<file path="config.mk">
export PLATFORM = asap7
export DESIGN_NAME = serial_adder
export DESIGN_NICKNAME = d
export VERILOG_FILES = /design/src/rtl/serial_adder_pkg.sv /design/src/rtl/full_adder.sv /design/src/rtl/serial_adder.sv
export SDC_FILE = /design/constraint.sdc
export NUM_CORES = 1
export LEC_CHECK = 0
export BUFFER_PORTS_ARGS = -buffer_cell BUFx2_ASAP7_75t_R
export CORE_MARGIN = 1.5
export CORE_UTILIZATION = 45
export CORNER = TC
export DETAILED_ROUTE_END_ITERATION = 7
export GPL_TIMING_DRIVEN = 0
export HOLD_SLACK_MARGIN = 10.0
export PLACE_DENSITY_LB_ADDON = 0.2
export SYNTH_ARGS = -nofsm -noshare
export SYNTH_HDL_FRONTEND = slang
export SYNTH_SLANG_ARGS = --single-unit
</file>
<file path="constraint.sdc">
# times in ps, capacitances in fF
create_clock -name clk -period 245 [get_ports clk]
set_input_delay 12.25 -clock clk [delete_from_list [all_inputs] [get_ports clk]]
set_output_delay 12.25 -clock clk [all_outputs]
set_load 0.5 [all_outputs]
</file>
<file path="src/rtl/serial_adder_pkg.sv">
// rtl/serial_adder_pkg.sv - shared state encoding and defaults for the bit-serial adder
package serial_adder_pkg;

    localparam int DEFAULT_WIDTH = 8;

    localparam logic [1:0] IDLE = 2'd0;
    localparam logic [1:0] RUN  = 2'd1;
    localparam logic [1:0] DONE = 2'd2;

    typedef enum logic [1:0] {
        ST_IDLE = IDLE,
        ST_RUN  = RUN,
        ST_DONE = DONE
    } state_t;

endpackage

</file>
<file path="src/rtl/full_adder.sv">
// rtl/full_adder.sv - single-bit full adder cell
module full_adder (
    input  logic a,
    input  logic b,
    input  logic cin,
    output logic sum,
    output logic cout
);

    assign sum  = a ^ b ^ cin;
    assign cout = (a & b) | (cin & (a ^ b));

endmodule

</file>
<file path="src/rtl/serial_adder.sv">
// rtl/serial_adder.sv - LSB-first bit-serial adder around one full_adder cell
module serial_adder
    import serial_adder_pkg::*;
#(
    parameter int WIDTH = DEFAULT_WIDTH
) (
    input  logic             clk,
    input  logic             rst_n,
    input  logic             start,
    input  logic [WIDTH-1:0] a_in,
    input  logic [WIDTH-1:0] b_in,
    input  logic             cin_in,
    output logic             busy,
    output logic             done,
    output logic [WIDTH-1:0] sum_out,
    output logic             cout_out
);

    localparam int              CW   = $clog2(WIDTH);
    localparam logic [CW-1:0]   LAST = CW'(WIDTH - 1);

    state_t           state;
    state_t           state_nxt;
    logic [WIDTH-1:0] a_sh;
    logic [WIDTH-1:0] b_sh;
    logic [WIDTH-1:0] s_sh;
    logic             c_q;
    logic [CW-1:0]    cnt;
    logic             fa_sum;
    logic             fa_cout;
    logic             last_bit;

    full_adder u_fa (
        .a    (a_sh[0]),
        .b    (b_sh[0]),
        .cin  (c_q),
        .sum  (fa_sum),
        .cout (fa_cout)
    );

    assign last_bit = (cnt == LAST);

    always_comb begin
        state_nxt = state;
        busy      = 1'b0;
        done      = 1'b0;
        unique case (state)
            ST_IDLE: begin
                if (start) begin
                    state_nxt = ST_RUN;
                end
            end
            ST_RUN: begin
                busy = 1'b1;
                if (last_bit) begin
                    state_nxt = ST_DONE;
                end
            end
            ST_DONE: begin
                done      = 1'b1;
                state_nxt = ST_IDLE;
            end
            default: state_nxt = ST_IDLE;
        endcase
    end

    always_ff @(posedge clk or negedge rst_n) begin
        if (!rst_n) begin
            state <= ST_IDLE;
        end else begin
            state <= state_nxt;
        end
    end

    always_ff @(posedge clk or negedge rst_n) begin
        if (!rst_n) begin
            a_sh     <= '0;
            b_sh     <= '0;
            s_sh     <= '0;
            c_q      <= 1'b0;
            cnt      <= '0;
            sum_out  <= '0;
            cout_out <= 1'b0;
        end else begin
            if (state == ST_IDLE && start) begin
                a_sh <= a_in;
                b_sh <= b_in;
                s_sh <= '0;
                c_q  <= cin_in;
                cnt  <= '0;
            end else if (state == ST_RUN) begin
                a_sh <= a_sh >> 1;
                b_sh <= b_sh >> 1;
                s_sh <= {fa_sum, s_sh[WIDTH-1:1]};
                c_q  <= fa_cout;
                // Hold the counter on the last bit so it never wraps mid-operation.
                if (!last_bit) begin
                    cnt <= cnt + 1'b1;
                end else begin
                    sum_out  <= {fa_sum, s_sh[WIDTH-1:1]};
                    cout_out <= fa_cout;
                end
            end
        end
    end

endmodule

</file>
<file path="asap7_excerpts/config.mk">
# Excerpt of asap7/config.mk
# The design's config.mk overrides what is set with ?=.
export DONT_USE_CELLS          = *x1p*_ASAP7* *xp*_ASAP7*
export DONT_USE_CELLS          += SDF* ICG*
export MIN_ROUTING_LAYER       ?= M2
export MIN_CLK_ROUTING_LAYER   ?= M4
export MAX_ROUTING_LAYER       ?= M7
</file>
<file path="asap7_excerpts/tech.lef">
# Excerpt of asap7/lef/asap7_tech_1x_201209.lef
LAYER M1
  TYPE ROUTING ;
  DIRECTION VERTICAL ;
  PITCH 0.036 ;
  WIDTH 0.018 ;
END M1
LAYER M2
  TYPE ROUTING ;
  DIRECTION HORIZONTAL ;
  WIDTH 0.018 ;
  PITCH 0.045 0.036 ;
END M2
LAYER M3
  TYPE ROUTING ;
  DIRECTION VERTICAL ;
  PITCH 0.036 ;
  WIDTH 0.018 ;
END M3
LAYER M4
  TYPE ROUTING ;
  DIRECTION HORIZONTAL ;
  PITCH 0.048 ;
  WIDTH 0.024 ;
END M4
LAYER M5
  TYPE ROUTING ;
  DIRECTION VERTICAL ;
  PITCH 0.048 ;
  WIDTH 0.024 ;
END M5
LAYER M6
  TYPE ROUTING ;
  DIRECTION HORIZONTAL ;
  PITCH 0.064 ;
  WIDTH 0.032 ;
END M6
LAYER M7
  TYPE ROUTING ;
  DIRECTION VERTICAL ;
  PITCH 0.064 ;
  WIDTH 0.032 ;
  TYPE ROUTING ;
  DIRECTION VERTICAL ;
END M7
# Excerpt of asap7/lef/asap7sc7p5t_28_R_1x_220121a.lef
SITE asap7sc7p5t
  CLASS CORE ;
  SIZE 0.054 BY 0.270 ;
END asap7sc7p5t
</file>
<file path="asap7_excerpts/setRC.tcl">
# Excerpt of asap7/setRC.tcl
# Resistance in kohm and capacitance in fF, per um of wire. Final timing uses extracted values instead.
set_layer_rc -layer M2 -resistance 4.62311E-02 -capacitance 1.84542E-01
set_layer_rc -layer M3 -resistance 3.63251E-02 -capacitance 1.53955E-01
set_layer_rc -layer M4 -resistance 2.03083E-02 -capacitance 1.89434E-01
set_layer_rc -layer M5 -resistance 1.93005E-02 -capacitance 1.71593E-01
set_layer_rc -layer M6 -resistance 1.18619E-02 -capacitance 1.76146E-01
set_layer_rc -layer M7 -resistance 1.25311E-02 -capacitance 1.47030E-01
set_wire_rc -signal -resistance 3.23151E-02 -capacitance 1.73323E-01
set_wire_rc -clock -resistance 5.13971E-02 -capacitance 1.44549E-01
</file>
<file path="asap7_excerpts/cells.lib">
/* An excerpt, not the whole library; the values are those that the flow read. Cells: for some kinds
   of gate, the type with the most instances after synthesis (run 1). Some cells of the worst setup
   path after synthesis (run 1) are included. Delay tables are given for some arcs of that path, cut
   to the rows and columns near its slews and loads. Where several tables fit an arc's edges, the
   slowest sets its delay; tables that set no delay on this path are left out. Further tables are
   examples, with their first few index points only. All files have the units and conditions of the
   first. Everything else is left out. */
/* asap7/lib/NLDM/asap7sc7p5t_AO_RVT_TT_nldm_211120.lib.gz */
library (asap7sc7p5t_AO_RVT_TT_nldm_211120) {
  delay_model : table_lookup;
  capacitive_load_unit (1,ff);
  leakage_power_unit : "1pW";
  time_unit : "1ps";
  voltage_unit : "1V";
  nom_temperature : 25;
  nom_voltage : 0.7;
  operating_conditions (PVT_0P7V_25C) {
    process : 1;
    temperature : 25;
    voltage : 0.7;
  }
  lu_table_template (delay_template_7x7_x1) {
    variable_1 : input_net_transition;
    variable_2 : total_output_net_capacitance;
  }
  cell (AO21x1_ASAP7_75t_R) {
    area : 0.08748;
    leakage_power () {
      value : 121.333;
    }
    pin (Y) {
      direction : output;
      function : "(A1 * A2) + (B)";
      max_capacitance : 46.08;
    }
    pin (A1) {
      direction : input;
      capacitance : 0.556025;
      rise_capacitance : 0.556025;
      fall_capacitance : 0.547479;
    }
    pin (A2) {
      direction : input;
      capacitance : 0.57002;
      rise_capacitance : 0.57002;
      fall_capacitance : 0.56961;
    }
    pin (B) {
      direction : input;
      capacitance : 0.570737;
      rise_capacitance : 0.56451;
      fall_capacitance : 0.570737;
    }
  }
  cell (AOI22x1_ASAP7_75t_R) {
    area : 0.1458;
    pin (Y) {
      direction : output;
      function : "(!A1 * !B1) + (!A1 * !B2) + (!A2 * !B1) + (!A2 * !B2)";
      max_capacitance : 46.08;
      timing () {
        related_pin : "B1";
        timing_sense : negative_unate;
        timing_type : combinational;
        when : "(!A1 * A2 * B2)";
        cell_rise (delay_template_7x7_x1) {
          index_1 ("10, 20");
          index_2 ("0.72, 1.44, 2.88");
          values ( \
            "13.9653, 16.807, 22.4304", \
            "16.6124, 19.5234, 25.144" \
          );
        }
      }
    }
    pin (A1) {
      direction : input;
      capacitance : 1.07125;
      rise_capacitance : 1.07125;
      fall_capacitance : 1.05369;
    }
    pin (A2) {
      direction : input;
      capacitance : 1.20547;
      rise_capacitance : 1.20541;
      fall_capacitance : 1.20547;
    }
    pin (B1) {
      direction : input;
      capacitance : 0.977455;
      rise_capacitance : 0.977455;
      fall_capacitance : 0.976512;
    }
    pin (B2) {
      direction : input;
      capacitance : 1.12135;
      rise_capacitance : 1.10734;
      fall_capacitance : 1.12135;
    }
  }
}
/* asap7/lib/NLDM/asap7sc7p5t_INVBUF_RVT_TT_nldm_220122.lib.gz */
library (asap7sc7p5t_INVBUF_RVT_TT_nldm_211120) {
  lu_table_template (delay_template_7x7_x1) {
    variable_1 : input_net_transition;
    variable_2 : total_output_net_capacitance;
  }
  power_lut_template (power_template_7x7_x1) {
    variable_1 : input_transition_time;
    variable_2 : total_output_net_capacitance;
  }
  cell (BUFx3_ASAP7_75t_R) {
    area : 0.08748;
    pin (Y) {
      direction : output;
      function : "A";
      max_capacitance : 92.16;
      timing () {
        related_pin : "A";
        timing_sense : positive_unate;
        timing_type : combinational;
        cell_fall (delay_template_7x7_x1) {
          index_1 ("20, 40, 80");
          index_2 ("2.88, 5.76, 11.52");
          values ( \
            "24.2364, 27.9728, 34.4761", \
            "30.5576, 34.4179, 41.1153", \
            "39.3076, 43.3931, 50.3196" \
          );
        }
      }
    }
    pin (A) {
      direction : input;
      capacitance : 0.62959;
      rise_capacitance : 0.62959;
      fall_capacitance : 0.629566;
    }
  }
  cell (INVx1_ASAP7_75t_R) {
    area : 0.04374;
    leakage_power () {
      value : 51.1588;
    }
    pin (Y) {
      direction : output;
      function : "!A";
      max_capacitance : 46.08;
      internal_power () {
        related_pin : "A";
        rise_power (power_template_7x7_x1) {
          index_1 ("5, 10");
          index_2 ("0.72, 1.44, 2.88");
          values ( \
            "0.121576, 0.124757, 0.126906", \
            "0.116237, 0.119238, 0.120157" \
          );
        }
      }
    }
    pin (A) {
      direction : input;
      capacitance : 0.619928;
      rise_capacitance : 0.619928;
      fall_capacitance : 0.619647;
    }
  }
}
/* asap7/lib/NLDM/asap7sc7p5t_OA_RVT_TT_nldm_211120.lib.gz */
library (asap7sc7p5t_OA_RVT_TT_nldm_211120) {
  cell (OAI22x1_ASAP7_75t_R) {
    area : 0.1458;
    leakage_power () {
      value : 175.944;
    }
    pin (Y) {
      direction : output;
      function : "(!A1 * !A2) + (!B1 * !B2)";
      max_capacitance : 46.08;
    }
    pin (A1) {
      direction : input;
      capacitance : 1.07027;
      rise_capacitance : 1.05422;
      fall_capacitance : 1.07027;
    }
    pin (A2) {
      direction : input;
      capacitance : 1.2082;
      rise_capacitance : 1.2082;
      fall_capacitance : 1.20629;
    }
    pin (B1) {
      direction : input;
      capacitance : 0.978748;
      rise_capacitance : 0.977069;
      fall_capacitance : 0.978748;
    }
    pin (B2) {
      direction : input;
      capacitance : 1.12179;
      rise_capacitance : 1.12179;
      fall_capacitance : 1.1063;
    }
  }
}
/* asap7/lib/NLDM/asap7sc7p5t_SEQ_RVT_TT_nldm_220123.lib */
library (asap7sc7p5t_SEQ_RVT_TT_nldm_220123) {
  lu_table_template (delay_template_7x7) {
    variable_1 : input_net_transition;
    variable_2 : total_output_net_capacitance;
  }
  power_lut_template (passive_power_template_7x1) {
    variable_1 : input_transition_time;
  }
  cell (DFFASRHQNx1_ASAP7_75t_R) {
    area : 0.37908;
    leakage_power () {
      value : 288.555;
    }
    pin (QN) {
      direction : output;
      function : "IQN";
      max_capacitance : 46.08;
      timing () {
        related_pin : "CLK";
        timing_sense : non_unate;
        timing_type : rising_edge;
        cell_fall (delay_template_7x7) {
          index_1 ("5, 10, 20");
          index_2 ("1.44, 2.88, 5.76");
          values ( \
            "58.133, 67.2161, 80.6453", \
            "59.8579, 68.9454, 82.3745", \
            "63.2169, 72.3062, 85.7377" \
          );
        }
      }
    }
    pin (CLK) {
      direction : input;
      capacitance : 0.462899;
      rise_capacitance : 0.462899;
      fall_capacitance : 0.461096;
      internal_power () {
        when : "(!D * !RESETN * !SETN * !QN)";
        rise_power (passive_power_template_7x1) {
          index_1 ("5, 10");
          values ( \
            "0.267014, 0.264108" \
          );
        }
      }
    }
    pin (D) {
      direction : input;
      capacitance : 0.561679;
      rise_capacitance : 0.561679;
      fall_capacitance : 0.558755;
    }
    pin (RESETN) {
      direction : input;
      capacitance : 0.73979;
      rise_capacitance : 0.73979;
      fall_capacitance : 0.737324;
    }
    pin (SETN) {
      direction : input;
      capacitance : 1.07945;
      rise_capacitance : 1.07724;
      fall_capacitance : 1.07945;
    }
    ff (IQN,IQNN) {
      clear : "!SETN";
      clocked_on : "CLK";
      next_state : "!D";
      preset : "!RESETN";
    }
  }
}
/* asap7/lib/NLDM/asap7sc7p5t_SIMPLE_RVT_TT_nldm_211120.lib.gz */
library (asap7sc7p5t_SIMPLE_RVT_TT_nldm_211120) {
  lu_table_template (delay_template_7x7_x1) {
    variable_1 : input_net_transition;
    variable_2 : total_output_net_capacitance;
  }
  cell (AND2x2_ASAP7_75t_R) {
    area : 0.08748;
    pin (Y) {
      direction : output;
      function : "(A * B)";
      max_capacitance : 92.16;
      timing () {
        related_pin : "A";
        timing_sense : positive_unate;
        timing_type : combinational;
        cell_fall (delay_template_7x7_x1) {
          index_1 ("10, 20");
          index_2 ("1.44, 2.88, 5.76");
          values ( \
            "21.725, 24.9537, 30.1952", \
            "25.4196, 28.5315, 33.8085" \
          );
        }
      }
    }
    pin (A) {
      direction : input;
      capacitance : 0.483326;
      rise_capacitance : 0.483326;
      fall_capacitance : 0.470103;
    }
    pin (B) {
      direction : input;
      capacitance : 0.526322;
      rise_capacitance : 0.526025;
      fall_capacitance : 0.526322;
    }
  }
  cell (AND3x1_ASAP7_75t_R) {
    area : 0.08748;
    leakage_power () {
      value : 100.76;
    }
    pin (Y) {
      direction : output;
      function : "(A * B * C)";
      max_capacitance : 46.08;
    }
    pin (A) {
      direction : input;
      capacitance : 0.589755;
      rise_capacitance : 0.589102;
      fall_capacitance : 0.589755;
    }
    pin (B) {
      direction : input;
      capacitance : 0.553015;
      rise_capacitance : 0.553015;
      fall_capacitance : 0.541101;
    }
    pin (C) {
      direction : input;
      capacitance : 0.55229;
      rise_capacitance : 0.55229;
      fall_capacitance : 0.539277;
    }
  }
}
</file>
* The excerpt's cells in the synthesized netlist (run 1)
Instances and area:
- DFFASRHQNx1 | count 38, area 14.405 um^2
- INVx1 | count 31, area 1.356 um^2
- AND3x1 | count 15, area 1.312 um^2
- AO21x1 | count 15, area 1.312 um^2
- OAI22x1 | count 7, area 1.021 um^2
- BUFx3 | count 4, area 0.350 um^2
- AOI22x1 | count 2, area 0.292 um^2
- AND2x2 | count 2, area 0.175 um^2
- other types (23) | count 62, area 7.115 um^2
- total | count 176, area 27.338 um^2

* Slew, load and delay along the worst setup path after synthesis (run 1)
No wires, ideal clock.
Start of the path: path kind flip-flop to flip-flop, clock arrival at the launching flip-flop 0.0 ps
Arcs:
- DFFASRHQNx1 | pins CLK to QN, edges rise to fall, slew at the input 0.0 ps, output load 4.03 fF, cell delay 70.8 ps, arrival at the output 70.8 ps
- BUFx3 | pins A to Y, edges fall to fall, slew at the input 45.4 ps, output load 5.78 fF, cell delay 35.7 ps, arrival at the output 106.5 ps
- AND2x2 | pins A to Y, edges fall to fall, slew at the input 18.5 ps, output load 1.92 fF, cell delay 25.9 ps, arrival at the output 132.4 ps
- AO22x1 | pins B2 to Y, edges fall to fall, slew at the input 11.6 ps, output load 0.98 fF, cell delay 27.0 ps, arrival at the output 159.4 ps
- AOI22x1 | pins B1 to Y, edges fall to rise, slew at the input 13.0 ps, output load 0.56 fF, cell delay 14.1 ps, arrival at the output 173.5 ps
End of the path: data arrival time 173.5 ps, required time 216.5 ps, path slack 43.0 ps

==> results.toml, run 1 <==
[outcome]
outcome = "finished clean"

[placed_design]
place.gp.congestion = 0.5273
dp_hpwl_um = 364.7
io_buffers = 29

[clock_tree]
clk_pin_slew_worst_paths_ps = 36
root_buffer = "BUFx2"
clk_latency_ps = 53
cts_made_buffers = 5
cts-htree-levels = 2
cts_tree = "built"
clkSinkCount = 38
ctsLongestPathBuffers = 2

[global_route]
grt_usage_pct = 5.825
overflow = 0
grt_max_degree = 39
grt_pass1_vias = 1885
grt_pass1_wl_um = 845

[setup_path]
crit_required_ps = 279
max_stage_delay_ps = 78
crit_arrival_ps = 274
endpoint_kind = "flip-flop"
rrSetupSlack_ps = 5
critPathSlowestCell = "DFFASRHQNx1"
critical-path-top-delay-family = "flip-flops"
startpoint_type = "flip-flop"
crit_fanout = 13
path_cells = "BUFx4f -> BUFx3 -> AND2x2 -> AO22x1 -> AOI22x1"
path_class = "flip-flop to flip-flop"
critPathBufInv = 2

[yosys]
async_flop_share_pct = 100.0
synth_top_area_share_pct = 52.69
yosys_warnings = 1
synth.area.top_cells = "DFFASRHQNx1, INVx1, AND3x1, AO21x1, AO22x2"
synthDistinctLibCells = 31
synth_top_flop_cell = "DFFASRHQNx1"
synth_top_cell_by_area = "DFFASRHQNx1"
netlist_area_sq_um = 27.34
synth_seq_cells = 38
synth-seq-area-share_pct = 52.69
synthCells = 176
avgSynthCellArea_sq_um = 0.1553

[detailed_routing]
detail_route.first_pass.iterations = 2
wl_per_cell_um = 1.551
ant_nets = 0
drc = 0
drt_iter0_drc = 60
num_vias = 1971
totalWireLength_um = 521
vias_per_cell = 5.866

[timing]
maxSlewHeadroom_pct = 48.04
rsz0062_at_grt = "false"
fin_crit_ps = 240.0
finClkSkew_ps = 4.867
worst_pin_slew_ps = 166.3
slew_violations = 0
hold_viol = 0
fin_tns_setup_ps = 0
setup_viol = 0
max_freq_mhz = 4167
finalCritPeriodShare_pct = 97.95

[die]
die_x_um = 10.79
core_area_sq_um = 58.79
num_rows = 28
start_util_pct = 46.50
ios = 31
dieArea_sq_um = 116.5
die_h_um = 10.79

[power_and_ir_drop]
p_switching_mw = 0.3597
p_per_area_nw_per_um2 = 26020
combinationalPowerShare_pct = 49.6
p_leak_nw = 22.68
p_clk_share_pct = 12.3
power_frac_seq_pct = 38.1
netSwitchingFraction_pct = 38.58
vdd_drop_max_v = 0.007277
finalPower_mw = 0.9322
power.internal_mw = 0.5725

[finish]
syn_to_final_growth_pct = 31.04
nNetsFinal = 300
final_core_util_pct = 60.94
drive_gt1_share_pct = 34.64
diodes = 0

[hold_path]
hp-class = "primary input to asynchronous set/reset pin"

[job]
maxCapViolCount = 0
-- worst min-delay path, cell delays in order --
cell   delay (ps)
BUFx2          13
BUFx2          15
BUFx2          70
-- stage by stage --
step           cells  setup slack, ps  hold WS, ps  instance area (sq um)
6_report         336            5.026        13.73                  35.82
5_1_grt          336           0.4157        17.29                  35.82
4_1_cts          334           0.8411        15.33                  35.62
3_5_place_dp     298            23.79        40.42                  32.70
3_3_place_gp     298            25.16        40.18                  32.70
2_1_floorplan    213            42.96       -8.913                  28.96
-- layout make-up --
| cell class | instances | area [sq um] |
|---|---|---|
| clock inverter | 1 | 0.08748 |
| buffer | 12 | 1.123 |
| tap | 56 | 1.633 |
| timing repair buffer | 60 | 4.476 |
| tie | 38 | 1.662 |
| inverter | 33 | 1.487 |
| multi-input combinational | 91 | 10.21 |
| fill | 347 | 22.96 |
| clock buffer | 7 | 0.7436 |
| sequential | 38 | 14.41 |
-- power by group through the flow --
stage                     clock network (mW)  logic [mW]  registers, mW
final                                  0.115       0.462          0.355
after detailed placement                   0       0.428          0.367
after global routing                   0.122       0.489          0.361
after global placement                     0       0.424          0.365
after CTS                              0.117       0.457          0.355
after floorplan                            0       0.351          0.359
-- path summary, 6_finish.rpt --
path / startpoint / to / depth (start not counted)
setup reg to reg: state[0] / c_q / 5
setup / recovery: state[0] / c_q / 5
hold reg to reg: sum_out[6] / sum_out[6] / 1
hold / removal: rst_n / a_sh[5] / 3
min in group clk: a_in[4] / a_sh[4] / 5
max in group asynchronous: rst_n / sum_out[3] / 3
-- layer usage --
| layer | routed length [um] | part of all wire (%) | global-route usage, % |
|---|---|---|---|
| M4 | 41 | 7.9 | 1.807 |
| M3 | 243 | 47 | 11.14 |
| M7 | 0 | 0 | 0 |
| M2 | 206 | 40 | 13.40 |
| M5 | 30 | 5.8 | 2.164 |
| M6 | 0 | 0 | 0 |
-- sequential cells by signal, indices dropped and copies added, names as in the netlist --
name and flops:
a_sh 8, state 2, s_sh 7, c_q 1, sum_out 8, b_sh 8, cnt 3, cout_out 1
-- kinds of logic after synthesis --
logic type | count (synthesis) | share of synthesized area [%]
adders and majority gates | 1 | 0.7467
and+or+nand+nor | 35 | 12.43
AOI/OAI and AO/OA | 55 | 24.16
DFF | 38 | 52.69
buffers and inverters | 46 | 9.813
other | 1 | 0.1600
-- cell usage after synthesis (2+ instances only) --
| cell type | count |
|---|---|
| AND2x2 | 2 |
| AND3x1 | 15 |
| AND4x1 | 9 |
| AO21x1 | 15 |
| AO22x1 | 5 |
| AO22x2 | 9 |
| AO32x1 | 2 |
| AOI21x1 | 11 |
| AOI22x1 | 2 |
| BUFx2 | 6 |
| BUFx3 | 4 |
| BUFx6f | 2 |
| DFFASRHQNx1 | 38 |
| INVx1 | 31 |
| NOR2x1 | 2 |
| OA21x2 | 2 |
| OAI22x1 | 7 |
-- cell usage in the layout (no fill, tap or decap), types with 5 or more instances in the layout --
cell	instances
AO22x2	9
BUFx3	8
AND4x1	9
AND3x1	15
DFFASRHQNx1	38
AO22x1	5
OAI22x1	7
INVx1	31
TIEHIx1	38
BUFx2	65
AO21x1	15
AOI21x1	11
-- repair_timing --
action                                 in CTS  in global routing
pin swaps                                   1                  0
endpoints found under the hold margin      55                  0
cloned                                      0                  0
hold buffers                               26                  0
setup buffers                               3                  2
setup endpoints to repair                   2                  3
resized for setup                           0                  1
(Power assumes the default switching activity.)
==> run 2: changes to the inputs <==
CORE_ASPECT_RATIO = 1.4   (was unset)
==> run 2 against run 1 <==
  * First-iteration DRC count fell by 55%
  * Fmax rose by 1.8%
  * Sequential cell count did not move
  * Register-to-register slack improved by 6 ps
  * Clock skew rose by 0.79 ps
  * Global-route usage rose by 0.072 points
  * Clock power barely moved
  * Core utilization rose by 1.0 points
  * Critical path type is now flip-flop to output port
  * Critical endpoint is now done
  * Largest cell class unchanged
  * Highest routed layer unchanged
==> results.toml, run 2 (synthesis gave the netlist of run 1 again) <==
[setup_path]
crit_arrival_ps = 223
critPathSlowestCell = "DFFASRHQNx1"
max_stage_delay_ps = 75
regToRegEndpoint = "sum_out[0]"
endpoint_kind = "output port"
crit_fanout = 10
path_cells = "BUFx3 -> BUFx4f -> AND2x2 -> BUFx2"
path_class = "flip-flop to output port"
startpoint_type = "flip-flop"
crit_required_ps = 233
reg2regPathDepth = 5
worstReg2RegStart = "state[0]"
rrSetupSlack_ps = 11

[timing]
finClkSkew_ps = 5.659
fin_crit_ps = 235.7
setup_viol = 0
rsz0062_at_grt = "false"
fin_tns_setup_ps = 0
slew_violations = 0
max_freq_mhz = 4242
maxSlewHeadroom_pct = 45.96
worst_pin_slew_ps = 172.9
finalCritPeriodShare_pct = 96.21
whs_ps = 10.99
setup_slack_ps = 9.278
hold_viol = 0

[finish]
layout_commonest_cell = "BUFx2"
multiInputGateArea_sq_um = 10.21
diodes = 0
reg_top3 = "a_sh (8), b_sh (8), sum_out (8)"
final_cell_mix = "BUFx2, DFFASRHQNx1, TIEHIx1, INVx1"
drive_gt1_share_pct = 34.41
syn_to_final_growth_pct = 31.90
final_cells = 345
final_core_util_pct = 61.93
seq_area_sq_um = 14.41
nNetsFinal = 299
filler_cell_count = 317
fin_area_sq_um = 36.06

[detailed_routing]
wl_per_cell_um = 1.571
ant_nets = 0
totalWireLength_um = 542
vias_per_cell = 5.925
detail_route.first_pass.iterations = 4
num_vias = 2044
drc = 0
drt_iter0_drc = 27

[job]
maxCapViolCount = 0

[power_and_ir_drop]
power.internal_mw = 0.5690
p_per_area_nw_per_um2 = 25700
p_clk_share_pct = 12.4
netSwitchingFraction_pct = 38.58
power_frac_seq_pct = 37.7
vdd_drop_max_v = 0.005440
finalPower_mw = 0.9265
combinationalPowerShare_pct = 49.9
p_leak_nw = 22.60
p_switching_mw = 0.3574

[clock_tree]
cts_tree = "built"
clkSinkCount = 38
ctsLongestPathBuffers = 2
cts-htree-levels = 2
cts_made_buffers = 5
clk_latency_ps = 53
clk_pin_slew_worst_paths_ps = 34
root_buffer = "BUFx2"

[die]
core_area_sq_um = 58.22
dieArea_sq_um = 117.2
die_x_um = 9.587
die_h_um = 12.22
num_rows = 33
start_util_pct = 46.96
ios = 31

[global_route]
grt_usage_pct = 5.897
use_m4_pct = 1.744
overflow = 0
grt_pass1_vias = 1976
grtUsagem2_pct = 11.80
grt_use_m3_pct = 12.84
grt_pass1_wl_um = 893
busiest_layer = "M3"
grt_max_degree = 39

[hold_path]
hp-start = "start"
min_to = "b_sh[7]"
hp-class = "primary input to flip-flop"
hold_depth = 3

[placed_design]
dp.cells = 308
dp_hpwl_um = 381
io_buffers = 29
place.gp.congestion = 0.5054
postPlaceCellArea_sq_um = 32.99
place_ws_ps = 22.96

[outcome]
outcome = "finished clean"
## run 2: cell types whose count changed in the layout (fill, tap and decap cells not counted), sizes merged
| cell | before | now |
|---|---|---|
| INV | 34 | 33 |
## run 2: layout make-up
cell class                      instances  area share [%]
Timing Repair Buffer                   58           11.97
Buffer                                 13           3.437
Sequential cell                        38           39.95
Inverter                               33           4.125
Tap cell                               66           5.338
Clock buffer                            8           2.264
Multi-Input combinational cell         91           28.31
Tie cell                               38           4.610
## run 2: critical path: cells and delay by family (launching register included)
kind / cells / cell delay (ps)
flops: 1 / 74
buf+inv: 3 / 72
simple gates: 1 / 23
## run 2: worst max-delay path by stage
stage                     startpoint  endpoint
after floorplan             state[0]       c_q
after global placement      state[0]   a_sh[1]
after detailed placement    state[0]   a_sh[1]
after CTS                   state[0]      done
after global routing        state[0]      done
final                       state[0]      done
## run 2: repair_timing
action                                 4_1_cts  5_1_grt
endpoints found under the hold margin       55        0
setup endpoints to repair                    1        2
setup buffers                                3        3
hold buffers                                23        0
gates resized for setup                      1        1
pin swaps                                    1        0
## run 2: per-layer routing
metal / routed length [um] / vias up
M1: - / 770
M5: 24 / 0
M7: 0 / -
M4: 38 / 26
M3: 287 / 90
M6: 0 / 0
M2: 191 / 1158
## run 2: power groups by stage
stage          logic (mW)  clock network, mW  registers (mW)
2_1_floorplan       0.351                  0           0.359
3_3_place_gp        0.426                  0           0.366
3_5_place_dp        0.429                  0           0.367
4_1_cts             0.455              0.116           0.356
5_1_grt             0.487              0.121           0.355
6_report            0.462              0.115           0.350
==> run 3: changes to the inputs <==
--- a/config.mk
+++ b/config.mk
@@ -9,4 +9,4 @@
 export CORE_ASPECT_RATIO = 1.4
-export CORE_MARGIN = 1.5
-export CORE_UTILIZATION = 45
+export CORE_MARGIN = 3
+export CORE_UTILIZATION = 40
 export CORNER = TC
--- a/constraint.sdc
+++ b/constraint.sdc
@@ -4,2 +4,2 @@
 set_output_delay 12.25 -clock clk [all_outputs]
-set_load 0.5 [all_outputs]
+set_load 2 [all_outputs]
==> run 3 against run 2 <==
  * Sequential share of layout area is 0.46 points lower
  * Wire length is 13% higher
  * Die area is 75% higher
  * First-iteration DRC count is 100% higher
  * Global-route usage is 2.2 points lower
  * Sequential cell count stayed put
  * Power is 3.1% higher
  * Largest power group unchanged
==> results.toml, run 3 (synthesis gave the netlist of run 1 again) <==
[detailed_routing]
detail_route.first_pass.iterations = 2
totalWireLength_um = 613
drt_iter0_drc = 54
wl_per_cell_um = 1.737
num_vias = 2048
ant_nets = 0
vias_per_cell = 5.802
drc = 0

[timing]
fin_tns_setup_ps = 0
fin_crit_ps = 236.8
finClkSkew_ps = 5.609
setup_viol = 0
setup_slack_ps = 8.247
slew_violations = 0
finalCritPeriodShare_pct = 96.63
max_freq_mhz = 4224
maxSlewHeadroom_pct = 45.19
rsz0062_at_grt = "false"
worst_pin_slew_ps = 175.4
hold_viol = 0

[die]
dieArea_sq_um = 204.9
core_area_sq_um = 65.32
num_rows = 35
ios = 31
start_util_pct = 41.85
die_x_um = 12.99
die_h_um = 15.78

[setup_path]
crit_fanout = 13
crit_arrival_ps = 273
rrSetupSlack_ps = 8
reg2regPathDepth = 5
startpoint_type = "flip-flop"
crit_required_ps = 281
path_class = "flip-flop to flip-flop"
endpoint_kind = "flip-flop"

[power_and_ir_drop]
vdd_drop_max_v = 0.005253
p_per_area_nw_per_um2 = 26190
p_leak_nw = 22.96

[clock_tree]
cts_tree = "built"
root_buffer = "BUFx2"
cts-htree-levels = 2
cts_made_buffers = 5
ctsLongestPathBuffers = 2
clkSinkCount = 38
clk_latency_ps = 55
clk_pin_slew_worst_paths_ps = 37

[global_route]
overflow = 0
grt_usage_pct = 3.705
grt_pass1_vias = 1941
grt_max_degree = 39
grt_pass1_wl_um = 982

[finish]
syn_to_final_growth_pct = 33.44
nNetsFinal = 303
layout_commonest_cell = "BUFx2"
final_core_util_pct = 55.85
final_cell_mix = "BUFx2, DFFASRHQNx1, TIEHIx1, INVx1"
fin_area_sq_um = 36.48
filler_cell_count = 371
drive_gt1_share_pct = 35.34
reg_top3 = "a_sh (8), b_sh (8), sum_out (8)"
diodes = 0

[placed_design]
place_ws_ps = 19.45
place.gp.congestion = 0.5095
dp_hpwl_um = 446.9
io_buffers = 29
postPlaceCellArea_sq_um = 33.11

[hold_path]
hp-class = "primary input to asynchronous set/reset pin"

[outcome]
outcome = "finished clean"

[job]
maxCapViolCount = 0
## run 3: cell count changes in the layout (fill, tap and decap cells not counted)
cell and change:
BUFx4f +1, BUFx3 -3, INVx4 +1, BUFx2 +5
## run 3: worst paths after layout
check | startpoint | to
min | rst_n | b_sh[4]
max | state[0] | c_q
min reg2reg | s_sh[1] | s_sh[1]
max in group asynchronous | rst_n | sum_out[0]
max reg2reg | state[0] | c_q
min in group clk | a_in[0] | a_sh[0]
## run 3: repair_timing
action	in CTS	in global routing
hold endpoints to repair	55	0
pin swaps	1	0
endpoints found under the setup margin	2	4
setup buffers	3	2
hold buffers	29	0
resized for setup	1	1
gates cloned	0	0
## run 3: per-layer routing
layer / track usage, % / wire length (um) / up-vias / part of all wire (%)
M4: 1.331 / 44 / 30 / 7.2
M3: 7.214 / 301 / 106 / 49
M7: 0 / 0 / - / 0
M2: 7.630 / 220 / 1134 / 36
M1: - / - / 778 / -
M6: 0 / 0 / 0 / 0
M5: 1.942 / 46 / 0 / 7.5
## run 3: report_power, final
group | internal (mW) | switching (mW)
Sequential | 0.291 | 0.0582
Combinational | 0.229 | 0.260
Clock | 0.0534 | 0.0633
Total | 0.574 | 0.381
## run 3: final cells by class
type | count | area [sq um] | area share (%)
Inverter | 33 | 1.487 | 4.077
Buffer | 12 | 1.152 | 3.157
Clock inverter | 1 | 0.08748 | 0.2398
Sequential cell | 38 | 14.41 | 39.49
Clock buffer | 7 | 0.7436 | 2.038
Tie cell | 38 | 1.662 | 4.556
Tap cell | 70 | 2.041 | 5.596
Timing Repair Buffer | 63 | 4.695 | 12.87
Multi-Input combinational cell | 91 | 10.21 | 27.98
## run 3: per-stage QoR
stage / total power [mW] / hold slack, ps / std cells
2_1_floorplan: 0.7262 / -8.913 / 213
6_report: 0.9553 / 13.38 / 353
5_1_grt: 0.9968 / 15.23 / 353
3_5_place_dp: 0.8185 / 40.60 / 312
4_1_cts: 0.9633 / 16.19 / 351
3_3_place_gp: 0.8130 / 40.19 / 312
## run 3: critical path: stages, from the launching register on
cell	delay [ps]
DFFASRHQNx1	78
BUFx4f	36
BUFx3	31
AND2x2	29
AO22x1	29
AOI22x1	14
